===== src/rtl/bus_snoop_responder_pkg.sv =====
// rtl/bus_snoop_responder_pkg.sv - shared types, snoop codes and result decode for the snoop responder
package bus_snoop_responder_pkg;

    typedef enum logic [2:0] {
        OP_READ       = 3'd1,
        OP_WRITE      = 3'd2,
        OP_INVALIDATE = 3'd3,
        OP_RWIM       = 3'd4
    } bus_op_e;

    typedef enum logic [1:0] {
        ST_IDLE,
        ST_LOOKUP,
        ST_RESP,
        ST_WB
    } state_e;

    localparam logic [1:0] SNOOP_HIT   = 2'd0;
    localparam logic [1:0] SNOOP_HITM  = 2'd1;
    localparam logic [1:0] SNOOP_NOHIT = 2'd2;

    function automatic logic op_legal(input logic [2:0] op);
        return (op >= OP_READ) && (op <= OP_RWIM);
    endfunction

    // Base result comes from the low address bits; the op-based overrides are
    // applied afterwards in priority order.
    function automatic logic [1:0] snoop_result(input logic [2:0] op, input logic [1:0] lo);
        logic [1:0] r;
        case (lo)
            2'b00:   r = SNOOP_HIT;
            2'b01:   r = SNOOP_HITM;
            default: r = SNOOP_NOHIT;
        endcase
        if (!op_legal(op)) begin
            r = SNOOP_NOHIT;
        end else if (op == OP_WRITE) begin
            r = SNOOP_NOHIT;
        end else if ((op == OP_INVALIDATE) && (r == SNOOP_HITM)) begin
            r = SNOOP_HIT;
        end
        return r;
    endfunction

endpackage


===== src/rtl/snoop_wb_burst.sv =====
// rtl/snoop_wb_burst.sv - modified-line writeback burst generator (beat counter, address, handshake)
//
// Ports:
//   clk, rst_n         clock, synchronous active-low reset
//   start              one-cycle pulse that launches a burst at line_addr
//   line_addr          line-aligned base address of the burst
//   wb_valid/wb_ready  beat handshake
//   wb_addr, wb_last   current beat address and final-beat flag
//   done               high in the cycle the final beat is taken
module snoop_wb_burst #(
    parameter int ADDR_W     = 32,
    parameter int BEATS      = 8,
    parameter int BEAT_BYTES = 8
) (
    input  logic              clk,
    input  logic              rst_n,
    input  logic              start,
    input  logic [ADDR_W-1:0] line_addr,
    output logic              wb_valid,
    input  logic              wb_ready,
    output logic [ADDR_W-1:0] wb_addr,
    output logic              wb_last,
    output logic              done
);

    localparam int BW = (BEATS > 1) ? $clog2(BEATS) : 1;
    localparam logic [BW-1:0] LAST_BEAT = BW'(BEATS - 1);

    logic [BW-1:0] beat_q;
    logic [BW-1:0] beat_nxt;

    assign beat_nxt = beat_q + 1'b1;
    assign done     = wb_valid && wb_ready && wb_last;

    always_ff @(posedge clk) begin
        if (!rst_n) begin
            wb_valid <= 1'b0;
            wb_addr  <= '0;
            wb_last  <= 1'b0;
            beat_q   <= '0;
        end else if (start) begin
            wb_valid <= 1'b1;
            wb_addr  <= line_addr;
            wb_last  <= (LAST_BEAT == '0);
            beat_q   <= '0;
        end else if (wb_valid && wb_ready) begin
            if (wb_last) begin
                wb_valid <= 1'b0;
                wb_last  <= 1'b0;
                beat_q   <= '0;
            end else begin
                beat_q  <= beat_nxt;
                wb_addr <= wb_addr + ADDR_W'(BEAT_BYTES);
                // wb_last is precomputed so it stays a pure register output.
                wb_last <= (beat_nxt == LAST_BEAT);
            end
        end
    end

endmodule


===== src/rtl/bus_snoop_responder.sv =====
// rtl/bus_snoop_responder.sv - snoop result responder with HITM writeback burst
//
// Ports:
//   clk, rst_n               clock, synchronous active-low reset
//   req_valid/req_ready      bus operation handshake; req_op, req_addr captured on acceptance
//   rsp_valid/rsp_ready      snoop result handshake; rsp_snoop 0 HIT, 1 HITM, 2 NOHIT
//   wb_valid/wb_ready        writeback beat handshake; wb_addr, wb_last per beat
//   op_err                   one-cycle pulse after an illegal op is accepted
//   hit_cnt/hitm_cnt/nohit_cnt  saturating counts of handshaked results
module bus_snoop_responder
    import bus_snoop_responder_pkg::*;
#(
    parameter int ADDR_W     = 32,
    parameter int LINE_BYTES = 64,
    parameter int BEAT_BYTES = 8,
    parameter int LAT        = 2
) (
    input  logic              clk,
    input  logic              rst_n,
    input  logic              req_valid,
    output logic              req_ready,
    input  logic [2:0]        req_op,
    input  logic [ADDR_W-1:0] req_addr,
    output logic              rsp_valid,
    input  logic              rsp_ready,
    output logic [1:0]        rsp_snoop,
    output logic              wb_valid,
    input  logic              wb_ready,
    output logic [ADDR_W-1:0] wb_addr,
    output logic              wb_last,
    output logic              op_err,
    output logic [15:0]       hit_cnt,
    output logic [15:0]       hitm_cnt,
    output logic [15:0]       nohit_cnt
);

    localparam int BEATS = LINE_BYTES / BEAT_BYTES;
    localparam logic [ADDR_W-1:0] LINE_MASK = ADDR_W'(LINE_BYTES - 1);

    state_e            state_q, state_d;
    logic [2:0]        op_q;
    logic [ADDR_W-1:0] addr_q;
    logic [3:0]        lat_q;
    logic              rsp_hs;
    logic              wb_start;
    logic              wb_done;

    assign req_ready = (state_q == ST_IDLE);
    assign rsp_hs    = (state_q == ST_RESP) && rsp_valid && rsp_ready;
    assign wb_start  = rsp_hs && (rsp_snoop == SNOOP_HITM);

    always_ff @(posedge clk) begin
        if (!rst_n) begin
            state_q <= ST_IDLE;
        end else begin
            state_q <= state_d;
        end
    end

    always_comb begin
        state_d = state_q;
        case (state_q)
            ST_IDLE:   if (req_valid) state_d = ST_LOOKUP;
            ST_LOOKUP: if (lat_q == 4'd0) state_d = ST_RESP;
            ST_RESP:   if (rsp_hs) state_d = (rsp_snoop == SNOOP_HITM) ? ST_WB : ST_IDLE;
            ST_WB:     if (wb_done) state_d = ST_IDLE;
            default:   state_d = ST_IDLE;
        endcase
    end

    always_ff @(posedge clk) begin
        if (!rst_n) begin
            op_q      <= '0;
            addr_q    <= '0;
            lat_q     <= '0;
            rsp_valid <= 1'b0;
            rsp_snoop <= SNOOP_NOHIT;
            op_err    <= 1'b0;
            hit_cnt   <= '0;
            hitm_cnt  <= '0;
            nohit_cnt <= '0;
        end else begin
            op_err <= 1'b0;
            case (state_q)
                ST_IDLE: begin
                    if (req_valid) begin
                        op_q   <= req_op;
                        addr_q <= req_addr;
                        // Loaded with LAT-1 so the result registers exactly LAT edges after acceptance.
                        lat_q  <= 4'(LAT - 1);
                        op_err <= !op_legal(req_op);
                    end
                end
                ST_LOOKUP: begin
                    if (lat_q == 4'd0) begin
                        rsp_valid <= 1'b1;
                        rsp_snoop <= snoop_result(op_q, addr_q[1:0]);
                    end else begin
                        lat_q <= lat_q - 4'd1;
                    end
                end
                ST_RESP: begin
                    if (rsp_hs) begin
                        rsp_valid <= 1'b0;
                        case (rsp_snoop)
                            SNOOP_HIT:  if (hit_cnt != 16'hFFFF) hit_cnt <= hit_cnt + 16'd1;
                            SNOOP_HITM: if (hitm_cnt != 16'hFFFF) hitm_cnt <= hitm_cnt + 16'd1;
                            default:    if (nohit_cnt != 16'hFFFF) nohit_cnt <= nohit_cnt + 16'd1;
                        endcase
                    end
                end
                default: ;
            endcase
        end
    end

    snoop_wb_burst #(
        .ADDR_W     (ADDR_W),
        .BEATS      (BEATS),
        .BEAT_BYTES (BEAT_BYTES)
    ) u_wb_burst (
        .clk       (clk),
        .rst_n     (rst_n),
        .start     (wb_start),
        .line_addr (addr_q & ~LINE_MASK),
        .wb_valid  (wb_valid),
        .wb_ready  (wb_ready),
        .wb_addr   (wb_addr),
        .wb_last   (wb_last),
        .done      (wb_done)
    );

endmodule


===== config.mk =====
export PLATFORM = asap7
export DESIGN_NAME = bus_snoop_responder
export DESIGN_NICKNAME = d
export VERILOG_FILES = /design/src/rtl/bus_snoop_responder_pkg.sv /design/src/rtl/snoop_wb_burst.sv /design/src/rtl/bus_snoop_responder.sv
export SDC_FILE = /design/constraint.sdc
export NUM_CORES = 1
export LEC_CHECK = 0
export ABC_AREA = 1
export ABC_CLOCK_PERIOD_IN_PS = 270
export BUFFER_PORTS_ARGS = -buffer_cell BUFx2_ASAP7_75t_R
export CORE_MARGIN = 2
export CORE_UTILIZATION = 52
export CORNER = TC
export CTS_CLUSTER_DIAMETER = 8
export DETAILED_ROUTE_END_ITERATION = 8
export PLACE_DENSITY = 0.8
export SYNTH_ARGS = -nofsm -noshare
export SYNTH_HDL_FRONTEND = slang
export SYNTH_SLANG_ARGS = --single-unit
export TNS_END_PERCENT = 50

===== constraint.sdc =====
# times in ps, capacitances in fF
create_clock -name clk -period 270 [get_ports clk]
set_input_delay 40.5 -clock clk [delete_from_list [all_inputs] [get_ports clk]]
set_output_delay 40.5 -clock clk [all_outputs]
set_load 2 [all_outputs]

# Word-level counts from Yosys, hierarchy flattened
# Cells that the tools add are included.
[word_totals] wordCells=104 reg_bits=130 input_bits=40 out_inout_bits=87
[classes] n_addsub=6 n_bitwise=3 reduce_logical=31 order_cmp=4 n_eq_ne=18 muxes=27
[op_table] cell="$mux 32" count=3
[op_table] cell="$add 16x1->16 const B" count=3
[op_table] cell="$ne 16x16->1 const B" count=3
[op_table] cell="$add 32x4->32 const B" count=1
[op_table] cell="$mux 2" count=11
[op_table] cell="$reduce_and 4->1" count=4
[op_table] cell="$reduce_and 2->1" count=5
[op_table] cell="$reduce_and 3->1" count=3
[op_table] cell="$eq 2x1->1 const B" count=4
[op_table] cell="$logic_and 1x1->1" count=8
[op_table] cell="$mux 4" count=2
[op_table] cell="$ne 2x2->1 const B" count=4
[op_table] cell="$pmux 2 s4" count=1
[op_table] cell="$pmux 4 s2" count=1
[op_table] cell="$reduce_bool 2->1" count=4
[op_table] cell="$eq 3x2->1 const B" count=2
[op_table] cell="$ge 3x1->1 const B" count=2
[op_table] cell="$le 3x3->1 const B" count=2
[op_table] cell="$logic_not 2->1" count=3
[op_table] cell="$mux 1" count=6
[op_table] cell="$eq 2x2->1 const B" count=2
[op_table] cell="$logic_not 4->1" count=1
[op_table] cell="$ne 2x1->1 const B" count=2
[op_table] cell="$pmux 2 s2" count=1
[op_table] cell="other kinds (8)" count=11

# Longest topological paths before layout
# Gate-level depths: netlist of run 1.
[depth] ltp_word=10 mapped_depth=10 ltp_nobuf=9

# By module
# A second synthesis of run 1 with hierarchy kept.
[hier_totals] cells_unflattened=932 hier_area_um2=112.164
[modules_own_cells] mod="bus_snoop_responder" area_per_inst_um2=71.413 cells_per_inst=589 instances=1
[modules_own_cells] mod="snoop_wb_burst" area_per_inst_um2=40.751 cells_per_inst=343 instances=1

# Worst setup path before layout of run 1
# Ideal clock, no wire load.
[synth_timing] path_kind="reg-to-reg" startpoint="register hit_cnt[0]" endpoint="register hit_cnt[14]" path_buffers=1 path_stages_with_launch=10 setup_time_ps=21.5 path_slack_ps=-10.8 arrival_time_ps=259.3 synth_period_minus_slack_ps=280.8 cell_sequence="DFFHQNx1 -> NOR2x2 -> NAND2x2 -> NOR2x2 -> NAND2x2 -> NOR2x2 -> AOI21x1 -> BUFx6f -> OAI21x1 -> AOI21x1"
[synth_between] elab_chain_len=2 word_cells_on_any_way=3
[synth_rtl] element="start, declared" line="bus_snoop_responder.sv:32" rtl="output logic [15:0] hit_cnt,"
[synth_rtl] element="start signal, assigned" line="bus_snoop_responder.sv:106" rtl="SNOOP_HIT: if (hit_cnt != 16'hFFFF) hit_cnt <= hit_cnt + 16'd1;"
[synth_rtl] element="branches (longest 2 deep; another with $add 16x1->16)"
# Parallel ways; which one is timed is not known.
# A chain may end at the register's enable or synchronous reset.

# Worst setup path after layout of run 1
[layout_timing] startpoint="register state_q[1]" endpoint="output port req_ready"
[layout_between] elab_chain_len=1
[layout_rtl] element="start, declared" line="bus_snoop_responder.sv:40" rtl="state_e state_q, state_d;"
[layout_rtl] element="start signal, assigned" line="bus_snoop_responder.sv:56" rtl="state_q <= state_d;"
[layout_rtl] element="$logic_not 2->1" line="bus_snoop_responder.sv:48" rtl="assign req_ready = (state_q == ST_IDLE);"
[layout_rtl] element="end, declared" line="bus_snoop_responder.sv:21" rtl="output logic req_ready,"
# No other way between the ends.

==> out/metrics.yaml, run 1 <==
status:
  status: "finished clean"
critical_path:
  crit_fanout: 5
  start_kind: "flip-flop"
  cp-end-kind: "output pin"
  rrSetupSlack_ps: 10
  cp.arrival_ps: 220
  cp.required_ps: 230
  path_class: "flip-flop to output pin"
power:
  p_leak_nw: 133
  clkPwrFrac_pct: 36.5
  power_w: 0.00164
  ir_drop_mv: 4.71
  p_comb_share_pct: 23.2
  p_per_area_nw_per_um2: 12300
  power_frac_seq_pct: 40.3
  switchingPower_w: 0.000441
  p_int_w: 0.00119
  swShare_pct: 27.0
yosys:
  syn-cell-area_sq_um: 106
  yosysTopAreaCellShare_pct: 34.0
  ys_types: 35
  syn_inst: 889
  synth_largest_area_cell: "DFFHQNx1"
  syn_avg_cell_area_sq_um: 0.119
  yosysWarnings: 1
  yosysSeqAreaShare_pct: 34.0
  synth_area_leaders: "DFFHQNx1, NAND2x1, NOR2x1, OA21x2, AOI21x1"
  synth_seq_cells: 123
clock_network:
  cts_buffers: 17
  clk_pin_slew_worst_paths_ps: 15
  cts-htree-levels: 4
  insertion_delay_ps: 84
  cts_root_buffer: "BUFx4"
  cts_buffer_depth: 2
  cts.sinks: 123
  cts_tree: "built"
global_route:
  grtUsagem3_pct: 17.0
  top_usage_layer: "M2"
  grt_util_all_layers_pct: 8.33
  grt_pass1_wl_um: 3710
  grt_pass1_vias: 7618
  grtUsagem4_pct: 3.26
  grt_start_max_net_pins: 60
  grt.m2_usage_pct: 17.9
  overflow: 0
sta:
  drv_slew: 0
  finClkSkew_ps: 6.73
  slew_headroom_pct: 57.3
  finalSetupViolCount: 0
  tightest_slew_ps: 137
  max_freq_ghz: 3.84
  rsz0062_at_grt: "yes"
  period_minus_slack_ps: 260
  finalCritPeriodShare_pct: 96.4
  holdWs_ps: 2.60
  hold_violations: 0
routing:
  wl_per_cell_um: 1.84
  drc: 0
  postRouteAntennaNets: 0
  drt-vias-per-instance: 6.56
  wl_um: 2320
  first_iter_violations: 125
  first_pass_iters: 4
  vias: 8273
hold_path:
  min_path_type: "input port to flip-flop"
die:
  rows: 52
  die-area_sq_um: 333
  ioPinCount: 127
  coreArea_sq_um: 199
  dieHeight_um: 18.2
  start_util_pct: 53.1
  die_w_um: 18.2
final_layout:
  final_nets: 1187
  fillers: 1005
  design_area_sq_um: 133
  register_area_sq_um: 35.9
  multi_input_area_sq_um: 60.3
  fin_util_pct: 67.1
  diodes: 0
  area_growth_pct: 26.4
  drive_gt1_share_pct: 40.2
placed_design:
  gp_congestion: 0.576
  placed_area_sq_um: 121
  portBuffers: 119
  place_hpwl_um: 1770
run:
  drv_cap: 0
-- stage by stage --
stage | TNS (ps) | instances | worst slack, ps
2_1_floorplan | -95.7 | 891 | -7.84
3_3_place_gp | 0 | 1151 | 0.487
3_5_place_dp | -33.3 | 1151 | -5.10
4_1_cts | 0 | 1242 | 2.68
5_1_grt | -1.72 | 1262 | -1.72
6_report | 0 | 1262 | 9.85
-- logic make-up after synthesis --
logic type | count (synthesis) | share of synthesized area (%)
buf+inv | 191 | 9.35
flops | 123 | 34.0
compound gates | 230 | 24.6
simple gates | 333 | 30.4
other cells | 1 | 0.0414
xor+xnor | 11 | 1.69
-- layout make-up --
type	count	share of cell area, %
Multi-Input combinational cell	574	45.2
Sequential cell	123	26.9
Timing Repair Buffer	268	16.1
Inverter	160	5.46
Clock buffer	27	3.76
Tap cell	104	2.27
Clock inverter	3	0.164
Tie cell	3	0.0984
-- final timing paths --
kind / from / endpoint / cells after the start
max: state_q[1]$_SDFFE_PN0P_ / req_ready / 3
min: rst_n / hitm_cnt[13]$_SDFFE_PN0P_ / 3
min reg2reg: hitm_cnt[3]$_SDFFE_PN0P_ / hitm_cnt[3]$_SDFFE_PN0P_ / 1
max reg2reg: u_wb_burst.wb_addr[3]$_SDFFE_PP0P_ / u_wb_burst.wb_addr[17]$_SDFFE_PN0P_ / 10
-- worst max-delay path, cell delays in order (launching register included) --
cell,delay (ps)
DFFHQNx1,60
BUFx3,30
AND2x4,21
BUFx2,22
-- repair_timing --
| action | 4_1_cts | 5_1_grt |
|---|---|---|
| setup buffers | 0 | 18 |
| resized for setup | 2 | 13 |
| endpoints found under the hold margin | 33 | 2 |
| hold buffers | 61 | 2 |
| endpoints found under the setup margin | 19 | 38 |
| pin swaps | 0 | 7 |
-- sequential cells by signal, indices dropped and copies added (netlist names), 2 cells and up --
signal and count:
u_wb_burst.wb_addr 29, addr_q 28, hit_cnt 16, hitm_cnt 16, nohit_cnt 16, lat_q 4, op_q 3, u_wb_burst.beat_q 3
rsp_snoop 2, state_q 2
-- synth_stat cells (all sizes together) --
library cell / count
AOI21: 67
NAND2: 122
OR4: 2
OR5: 1
BUF: 31
OR3: 8
OA211: 5
OA21: 77
AND4: 8
AO21: 26
AO22: 1
DFFHQN: 123
OAI21: 25
NOR2: 112
INV: 160
NAND3: 20
OR2: 1
AO32: 2
AOI22: 23
TIELO: 1
NOR3: 4
AOI221: 3
AO221: 1
AND3: 21
XOR2: 11
AND2: 34
-- per-layer routing --
metal / vias up / wire length, um / part of all wire [%]
M1: 3343 / - / -
M2: 4366 / 858 / 37
M3: 462 / 1130 / 49
M4: 102 / 240 / 10
M5: 0 / 88 / 3.8
M6: 0 / 0 / 0
M7: - / 0 / 0
-- cell usage in the layout, fill, tap and decap left out, types with 4 or more instances in the layout --
master | Yosys | final
OR3x1 | 8 | 8
INVx3 | 1 | 4
NOR2x1 | 104 | 99
NOR2x2 | 8 | 13
OA21x2 | 77 | 77
NAND2x1 | 113 | 110
AND2x2 | 34 | 32
OAI21x1 | 25 | 25
AND3x1 | 21 | 21
DFFHQNx1 | 123 | 123
NOR3x1 | 4 | 4
NAND3x1 | 20 | 20
BUFx6f | 3 | 12
XOR2x2 | 10 | 10
BUFx3 | 6 | 74
AO21x1 | 26 | 26
AOI22x1 | 23 | 23
INVx2 | 12 | 13
AOI21x1 | 67 | 67
OA211x2 | 5 | 5
NAND2x2 | 9 | 12
BUFx10 | 0 | 22
INVx1 | 146 | 145
BUFx2 | 21 | 183
AND4x1 | 8 | 8
-- power groups by stage --
| stage | logic (W) | clock network, W | registers [W] |
|---|---|---|---|
| floorplan | 0.000278 | 0 | 0.000678 |
| global placement | 0.000348 | 0 | 0.000675 |
| detailed placement | 0.000351 | 0 | 0.000676 |
| CTS | 0.000367 | 0.000598 | 0.000659 |
| global route | 0.000398 | 0.000617 | 0.000662 |
| finish | 0.000379 | 0.000596 | 0.000660 |
Power figures use the tool's default switching activity.
==> inputs of run 2 (changes only) <==
==> constraint.sdc (replaced) <==
# times in ps, capacitances in fF
create_clock -name clk -period 270 [get_ports clk]
set_input_delay 13.5 -clock clk [delete_from_list [all_inputs] [get_ports clk]]
set_output_delay 13.5 -clock clk [all_outputs]
set_load 2 [all_outputs]
==> run 2 against run 1 <==
  * Global-route usage is 0.21 points higher
  * Count of clock-buffer cells in the layout is 3 lower
  * Power is 0.20% higher
  * Via count is 0.25% higher
  * Largest power group unchanged
  * Highest routed layer unchanged
==> out/metrics.yaml, run 2 (synthesis gave the netlist of run 1 again) <==
status:
  status: "finished clean"  # unchanged
power:
  p_per_area_nw_per_um2: 12200  # was 12300 nW/um^2
  ir_drop_mv: 4.68  # was 4.71 mV
  p_leak_nw: 132  # was 133 nW
final_layout:
  diodes: 0  # unchanged
  register_area_sq_um: 35.9  # unchanged
  top_regs: "u_wb_burst.wb_addr x29, addr_q x28"  # unchanged
  fillers: 980  # was 1005
  registers.top_by_ff_count: "u_wb_burst.wb_addr"  # unchanged
  design_area_sq_um: 134  # was 133 sq um
  drive_gt1_share_pct: 41.2  # was 40.2%
  final_cell_mix: "BUFx2, INVx1, DFFHQNx1, NAND2x1, NOR2x1"  # unchanged
  area_growth_pct: 27.1  # was 26.4%
  final_common_cell: "BUFx2"  # unchanged
  final_nets: 1211  # was 1187
  largest_register_ff_count: 29  # unchanged
  multi_input_area_sq_um: 60.1  # was 60.3 sq um
critical_path:
  slowest_stage: "DFFHQNx1"  # unchanged
  crit_top_cell: "NOR2x1"
  path_cells: "INVx3 -> NOR2x1 -> INVx1 -> NOR2x1 -> BUFx6f -> BUFx3 -> NOR2x1 -> OA211x2"  # was BUFx3 -> AND2x4 -> BUFx2
  cp-end-kind: "flip-flop"  # was output pin
  cp.arrival_ps: 338  # was 220 ps
  cp.required_ps: 344  # was 230 ps
  start_kind: "flip-flop"  # unchanged
  path_class: "flip-flop to flip-flop"  # was flip-flop to output pin
  crit_fanout: 8  # was 5
  slowest_delay_ps: 63  # was 60 ps
die:
  die_w_um: 18.2  # unchanged
  start_util_pct: 53.1  # unchanged
  rows: 52  # unchanged
  ioPinCount: 127  # unchanged
  die-area_sq_um: 333  # unchanged
  coreArea_sq_um: 199  # unchanged
  dieHeight_um: 18.2  # unchanged
global_route:
  grt_pass1_vias: 7880  # was 7618
  grt_pass1_wl_um: 3820  # was 3710 um
  grt_start_max_net_pins: 60  # unchanged
  overflow: 0  # unchanged
  grt_util_all_layers_pct: 8.54  # was 8.33%
  top_usage_layer: "M2"  # unchanged
  grt.m2_usage_pct: 18.6  # was 17.9%
  grtUsagem3_pct: 17.5  # was 17.0%
  grtUsagem4_pct: 3.13  # was 3.26%
clock_network:
  cts_buffers: 17  # unchanged
  insertion_delay_ps: 83  # was 84 ps
  cts.sinks: 123  # unchanged
  cts_root_buffer: "BUFx4"  # unchanged
  cts_buffer_depth: 2  # unchanged
  clk_pin_slew_worst_paths_ps: 14  # was 15 ps
  cts_tree: "built"  # unchanged
  cts-htree-levels: 4  # unchanged
routing:
  postRouteAntennaNets: 0  # unchanged
  wl_per_cell_um: 1.81  # was 1.84 um
  wl_um: 2330  # was 2320 um
  first_pass_iters: 4  # unchanged
  vias: 8294  # was 8273
  drt-vias-per-instance: 6.45  # was 6.56
  drc: 0  # unchanged
  first_iter_violations: 145  # was 125
sta:
  period_minus_slack_ps: 264  # was 260 ps
  hold_violations: 0  # unchanged
  max_freq_ghz: 3.79  # was 3.84 GHz
  slew_headroom_pct: 65.5  # was 57.3%
  setup_ws_ps: 5.97  # was 9.85 ps
  drv_slew: 0  # unchanged
  rsz0062_at_grt: "yes"  # unchanged
  tightest_slew_ps: 111  # was 137 ps
  final.setup.tns_ps: 0  # unchanged
  finClkSkew_ps: 5.54  # was 6.73 ps
  finalSetupViolCount: 0  # unchanged
  finalCritPeriodShare_pct: 97.8  # was 96.4%
placed_design:
  pre_cts_slack_ps: 2.71  # was -5.10 ps
  gp_congestion: 0.561  # was 0.576
  portBuffers: 119  # unchanged
  placed_area_sq_um: 121  # about the same
  place_hpwl_um: 1770  # about the same
hold_path:
  min_path_type: "input port to flip-flop"  # unchanged
run:
  drv_cap: 0  # unchanged
run 2: cell types whose count changed in the layout (fill, tap and decap cells not counted), moves of 3 or more:
cell / delta
BUFx2: +39
BUFx10: -3
BUFx6f: -7
BUFx3: -8
run 2: path summary, 6_finish.rpt:
check	start	endpoint	slack [ps]	depth (start not counted)
setup / recovery	rsp_snoop[1]$_SDFFE_PN1P_	u_wb_burst.wb_addr[5]$_SDFFE_PP0P_	6	8
hold / removal	req_valid	state_q[1]$_SDFFE_PN0P_	5	7
setup reg to reg	rsp_snoop[1]$_SDFFE_PN1P_	u_wb_burst.wb_addr[5]$_SDFFE_PP0P_	6	8
hold reg to reg	hitm_cnt[3]$_SDFFE_PN0P_	hitm_cnt[3]$_SDFFE_PN0P_	56	1
run 2: stage by stage:
stage	hold WS, ps	total power [W]	util, %	std cells
after detailed placement	41.0	0.00102	60.9	1150
final	4.76	0.00164	67.5	1285
after floorplan	24.3	0.000956	-	891
after global routing	1.04	0.00168	67.5	1285
after global placement	40.8	0.00102	60.9	1150
after CTS	2.48	0.00164	67.1	1280
run 2: cell type report:
type | instances | share of cell area (%)
Timing Repair Buffer | 292 | 17.0
Tap cell | 104 | 2.26
Inverter | 160 | 5.44
Multi-Input combinational cell | 574 | 44.8
Sequential cell | 123 | 26.7
Clock inverter | 5 | 0.272
Tie cell | 3 | 0.0978
Clock buffer | 24 | 3.42
run 2: worst max-delay path: cells and delay by family, from the launching register on:
family / cells / cell delay (ps)
AO/OA/AOI/OAI: 1 / 53
buffers and inverters: 4 / 80
AND/OR/NAND/NOR: 3 / 56
flip-flops: 1 / 63
run 2: layer usage:
| layer | wire (um) | part of all wire [%] |
|---|---|---|
| M2 | 868 | 37 |
| M3 | 1160 | 50 |
| M4 | 237 | 10 |
| M5 | 69 | 3.0 |
| M6 | 0 | 0 |
| M7 | 0 | 0 |
run 2: power breakdown:
part / internal [W] / switching [W]
combinational: 0.000203 / 0.000205
clock: 0.000353 / 0.000217
sequential: 0.000635 / 0.0000255
total: 0.00119 / 0.000447
run 2: repair_timing:
item / CTS / global route
gates resized for setup: 0 / 6
hold endpoints to repair: 44 / 0
hold buffers: 101 / 0
endpoints found under the setup margin: 0 / 27
setup buffers: 0 / 5
==> inputs of run 3 (changes only) <==
--- a/config.mk
+++ b/config.mk
@@ -8,12 +8,15 @@
 export ABC_AREA = 1
 export ABC_CLOCK_PERIOD_IN_PS = 270
 export BUFFER_PORTS_ARGS = -buffer_cell BUFx2_ASAP7_75t_R
+export CELL_PAD_IN_SITES_DETAIL_PLACEMENT = 1
+export CELL_PAD_IN_SITES_GLOBAL_PLACEMENT = 1
 export CORE_MARGIN = 2
-export CORE_UTILIZATION = 52
+export CORE_UTILIZATION = 41
 export CORNER = TC
 export CTS_CLUSTER_DIAMETER = 8
 export DETAILED_ROUTE_END_ITERATION = 8
-export PLACE_DENSITY = 0.8
+export PLACE_DENSITY = 0.81
+export RECOVER_POWER = 25
 export SYNTH_ARGS = -nofsm -noshare
 export SYNTH_HDL_FRONTEND = slang
 export SYNTH_SLANG_ARGS = --single-unit
==> run 3 against run 2 <==
  * The flow now finishes with violations (negative setup slack)
  * Clock power grew 11%
  * Clock skew grew 0.19 ps
  * Cell area grew 3.1%
  * Fmax shrank 2.3%
  * Critical path depth grew 1
  * Combinational power grew 5%
  * Worst hold slack gained 0.79 ps
  * Sequential power is essentially flat
  * Global-route usage shrank 0.56 points
==> out/metrics.yaml, run 3 (synthesis gave the netlist of run 1 again) <==
power:
  p_leak_nw: 139  # was 132 nW
  p_per_area_nw_per_um2: 12400  # was 12200 nW/um^2
  power_w: 0.00172  # was 0.00164 W
  ir_drop_mv: 7.41  # was 4.68 mV
critical_path:
  rrSetupSlack_ps: -0.1  # was 6 ps
  cp.required_ps: 345  # was 344 ps
  r2r_start: "u_wb_burst.wb_addr[21]$_SDFFE_PN0P_"  # was rsp_snoop[1]$_SDFFE_PN1P_
  crit_fanout: 4  # was 8
  cp-end-kind: "flip-flop"  # unchanged
  rr_worst_depth: 9  # was 8
  start_kind: "flip-flop"  # unchanged
  r2r-end: "u_wb_burst.wb_addr[24]$_SDFFE_PN0P_"  # was u_wb_burst.wb_addr[5]$_SDFFE_PP0P_
  path_class: "flip-flop to flip-flop"  # unchanged
  cp.arrival_ps: 345  # was 338 ps
status:
  violations: "negative setup slack"
  status: "finished with violations"  # was finished clean
sta:
  period_minus_slack_ps: 270  # was 264 ps
  finClkSkew_ps: 5.73  # was 5.54 ps
  finalCritPeriodShare_pct: 100  # was 97.8%
  setup_ws_ps: -0.129  # was 5.97 ps
  finalSetupViolCount: 1  # was 0
  tightest_slew_ps: 138  # was 111 ps
  holdWs_ps: 5.56  # was 4.76 ps
  max_freq_ghz: 3.70  # was 3.79 GHz
  slew_headroom_pct: 56.8  # was 65.5%
  rsz0062_at_grt: "yes"  # unchanged
  hold_violations: 0  # unchanged
  drv_slew: 0  # unchanged
routing:
  wl_um: 2740  # was 2330 um
  wl_m3_um: 1380  # was 1160 um
  wl_m4_um: 221  # was 237 um
  drc: 0  # unchanged
  first_pass_iters: 3  # was 4
  postRouteAntennaNets: 0  # unchanged
  m2Wirelength_um: 1050  # was 868 um
  wl_per_cell_um: 2.06  # was 1.81 um
  drt-vias-per-instance: 6.38  # was 6.45
  first_iter_violations: 107  # was 145
  vias: 8495  # was 8294
hold_path:
  hold_start: "req_addr[0]"  # was req_valid
  min_to: "addr_q[0]$_SDFFE_PN0P_"  # was state_q[1]$_SDFFE_PN0P_
  min_path_type: "input port to flip-flop"  # unchanged
  hold_depth: 5  # was 7
global_route:
  grt_pass1_vias: 8399  # was 7880
  overflow: 0  # unchanged
  grt_start_max_net_pins: 60  # unchanged
  grt_pass1_wl_um: 4230  # was 3820 um
  grt_util_all_layers_pct: 7.98  # was 8.54%
clock_network:
  cts_tree: "built"  # unchanged
  cts.sinks: 123  # unchanged
  insertion_delay_ps: 84  # was 83 ps
  clk_pin_slew_worst_paths_ps: 16  # was 14 ps
  cts_root_buffer: "BUFx4"  # unchanged
  cts_buffer_depth: 2  # unchanged
  cts_buffers: 17  # unchanged
  cts-htree-levels: 4  # unchanged
die:
  coreArea_sq_um: 250  # was 199 sq um
  die_w_um: 20.0  # was 18.2 um
  start_util_pct: 42.2  # was 53.1%
  rows: 58  # was 52
  die-area_sq_um: 402  # was 333 sq um
  dieHeight_um: 20.0  # was 18.2 um
  ioPinCount: 127  # unchanged
placed_design:
  gp_congestion: 0.550  # was 0.561
  place_hpwl_um: 1940  # was 1770 um
  placed_area_sq_um: 123  # was 121 sq um
  portBuffers: 119  # unchanged
final_layout:
  fin_util_pct: 55.3  # was 67.5%
  area_growth_pct: 31.1  # was 27.1%
  top_regs: "u_wb_burst.wb_addr x29, addr_q x28"  # unchanged
  registers.top_by_ff_count: "u_wb_burst.wb_addr"  # unchanged
  final_common_cell: "BUFx2"  # unchanged
  design_area_sq_um: 138  # was 134 sq um
  diodes: 0  # unchanged
  final_cell_mix: "BUFx2, INVx1, DFFHQNx1, NAND2x1, NOR2x1"  # unchanged
  drive_gt1_share_pct: 42.7  # was 41.2%
  final_nets: 1243  # was 1211
  largest_register_ff_count: 29  # unchanged
run:
  drv_cap: 0  # unchanged
run 3: cell types whose count changed in the layout (fill, tap and decap cells not counted), sizes merged:
cell     previous run  this run
BUF               316       347
INV               165       168
CKINVDC             0         1
run 3: final cells by class:
| cell class | count | area [sq um] |
|---|---|---|
| clock buffers | 23 | 4.74 |
| well taps | 116 | 3.38 |
| repair buffers | 324 | 25.7 |
| clock inverters | 9 | 1.05 |
| flip-flops and latches | 123 | 35.9 |
| tie cells | 3 | 0.131 |
| fillers | 1920 | 112 |
| multi-input cells | 574 | 60.2 |
| inverters | 160 | 7.23 |
run 3: power by group:
part | total (W) | switching [W] | internal [W]
clock network | 0.000634 | 0.000252 | 0.000382
registers | 0.000659 | 0.0000258 | 0.000633
logic | 0.000427 | 0.000212 | 0.000215
run 3: worst max-delay path by stage:
stage                                        start                                   to  slack [ps]  depth (start not counted)
2_1_floorplan              hit_cnt[0]$_SDFFE_PN0P_             hit_cnt[14]$_SDFFE_PN0P_          -8                          9
6_report       u_wb_burst.wb_addr[21]$_SDFFE_PN0P_  u_wb_burst.wb_addr[24]$_SDFFE_PN0P_        -0.1                          9
4_1_cts                    state_q[0]$_SDFFE_PN0P_             hit_cnt[13]$_SDFFE_PN0P_        -0.4                         11
5_1_grt        u_wb_burst.wb_addr[12]$_SDFFE_PN0P_  u_wb_burst.wb_addr[24]$_SDFFE_PN0P_          -8                          9
3_5_place_dp               state_q[0]$_SDFFE_PN0P_  u_wb_burst.wb_addr[21]$_SDFFE_PN0P_          -7                          8
3_3_place_gp               state_q[0]$_SDFFE_PN0P_  u_wb_burst.wb_addr[23]$_SDFFE_PN0P_          -4                          8
run 3: what timing repair did:
| item | CTS | global route |
|---|---|---|
| resized for setup | 3 | 8 |
| hold buffers | 103 | 9 |
| gates cloned | 0 | 0 |
| setup buffers | 0 | 12 |
| hold endpoints to repair | 55 | 9 |
| setup endpoints to repair | 15 | 30 |
| pin swaps | 0 | 7 |
run 3: per-layer routing:
metal / track usage [%] / vias up / part of all wire (%)
M1: - / 3457 / -
M2: 16.7 / 4569 / 38
M3: 16.9 / 389 / 50
M4: 3.00 / 80 / 8.1
M5: 2.04 / 0 / 3.1
M6: 0 / 0 / 0
M7: 0 / - / 0
run 3: worst max-delay path, stage by stage (launching register included):
cell      delay, ps
DFFHQNx1         71
NOR2x1           32
NAND2x1          28
NOR2x1           20
INVx1            20
NOR2x1           21
NAND2x1          24
NAND2x1          16
NAND2x1          15
AOI21x1          12
run 3: through the flow:
| stage | cells | worst slack, ps | setup TNS, ps |
|---|---|---|---|
| global placement | 1176 | -3.50 | -14.6 |
| detailed placement | 1176 | -7.32 | -61.9 |
| CTS | 1311 | -0.367 | -0.367 |
| finish | 1332 | -0.129 | -0.129 |
| floorplan | 891 | -7.84 | -95.7 |
| global route | 1332 | -8.38 | -13.2 |
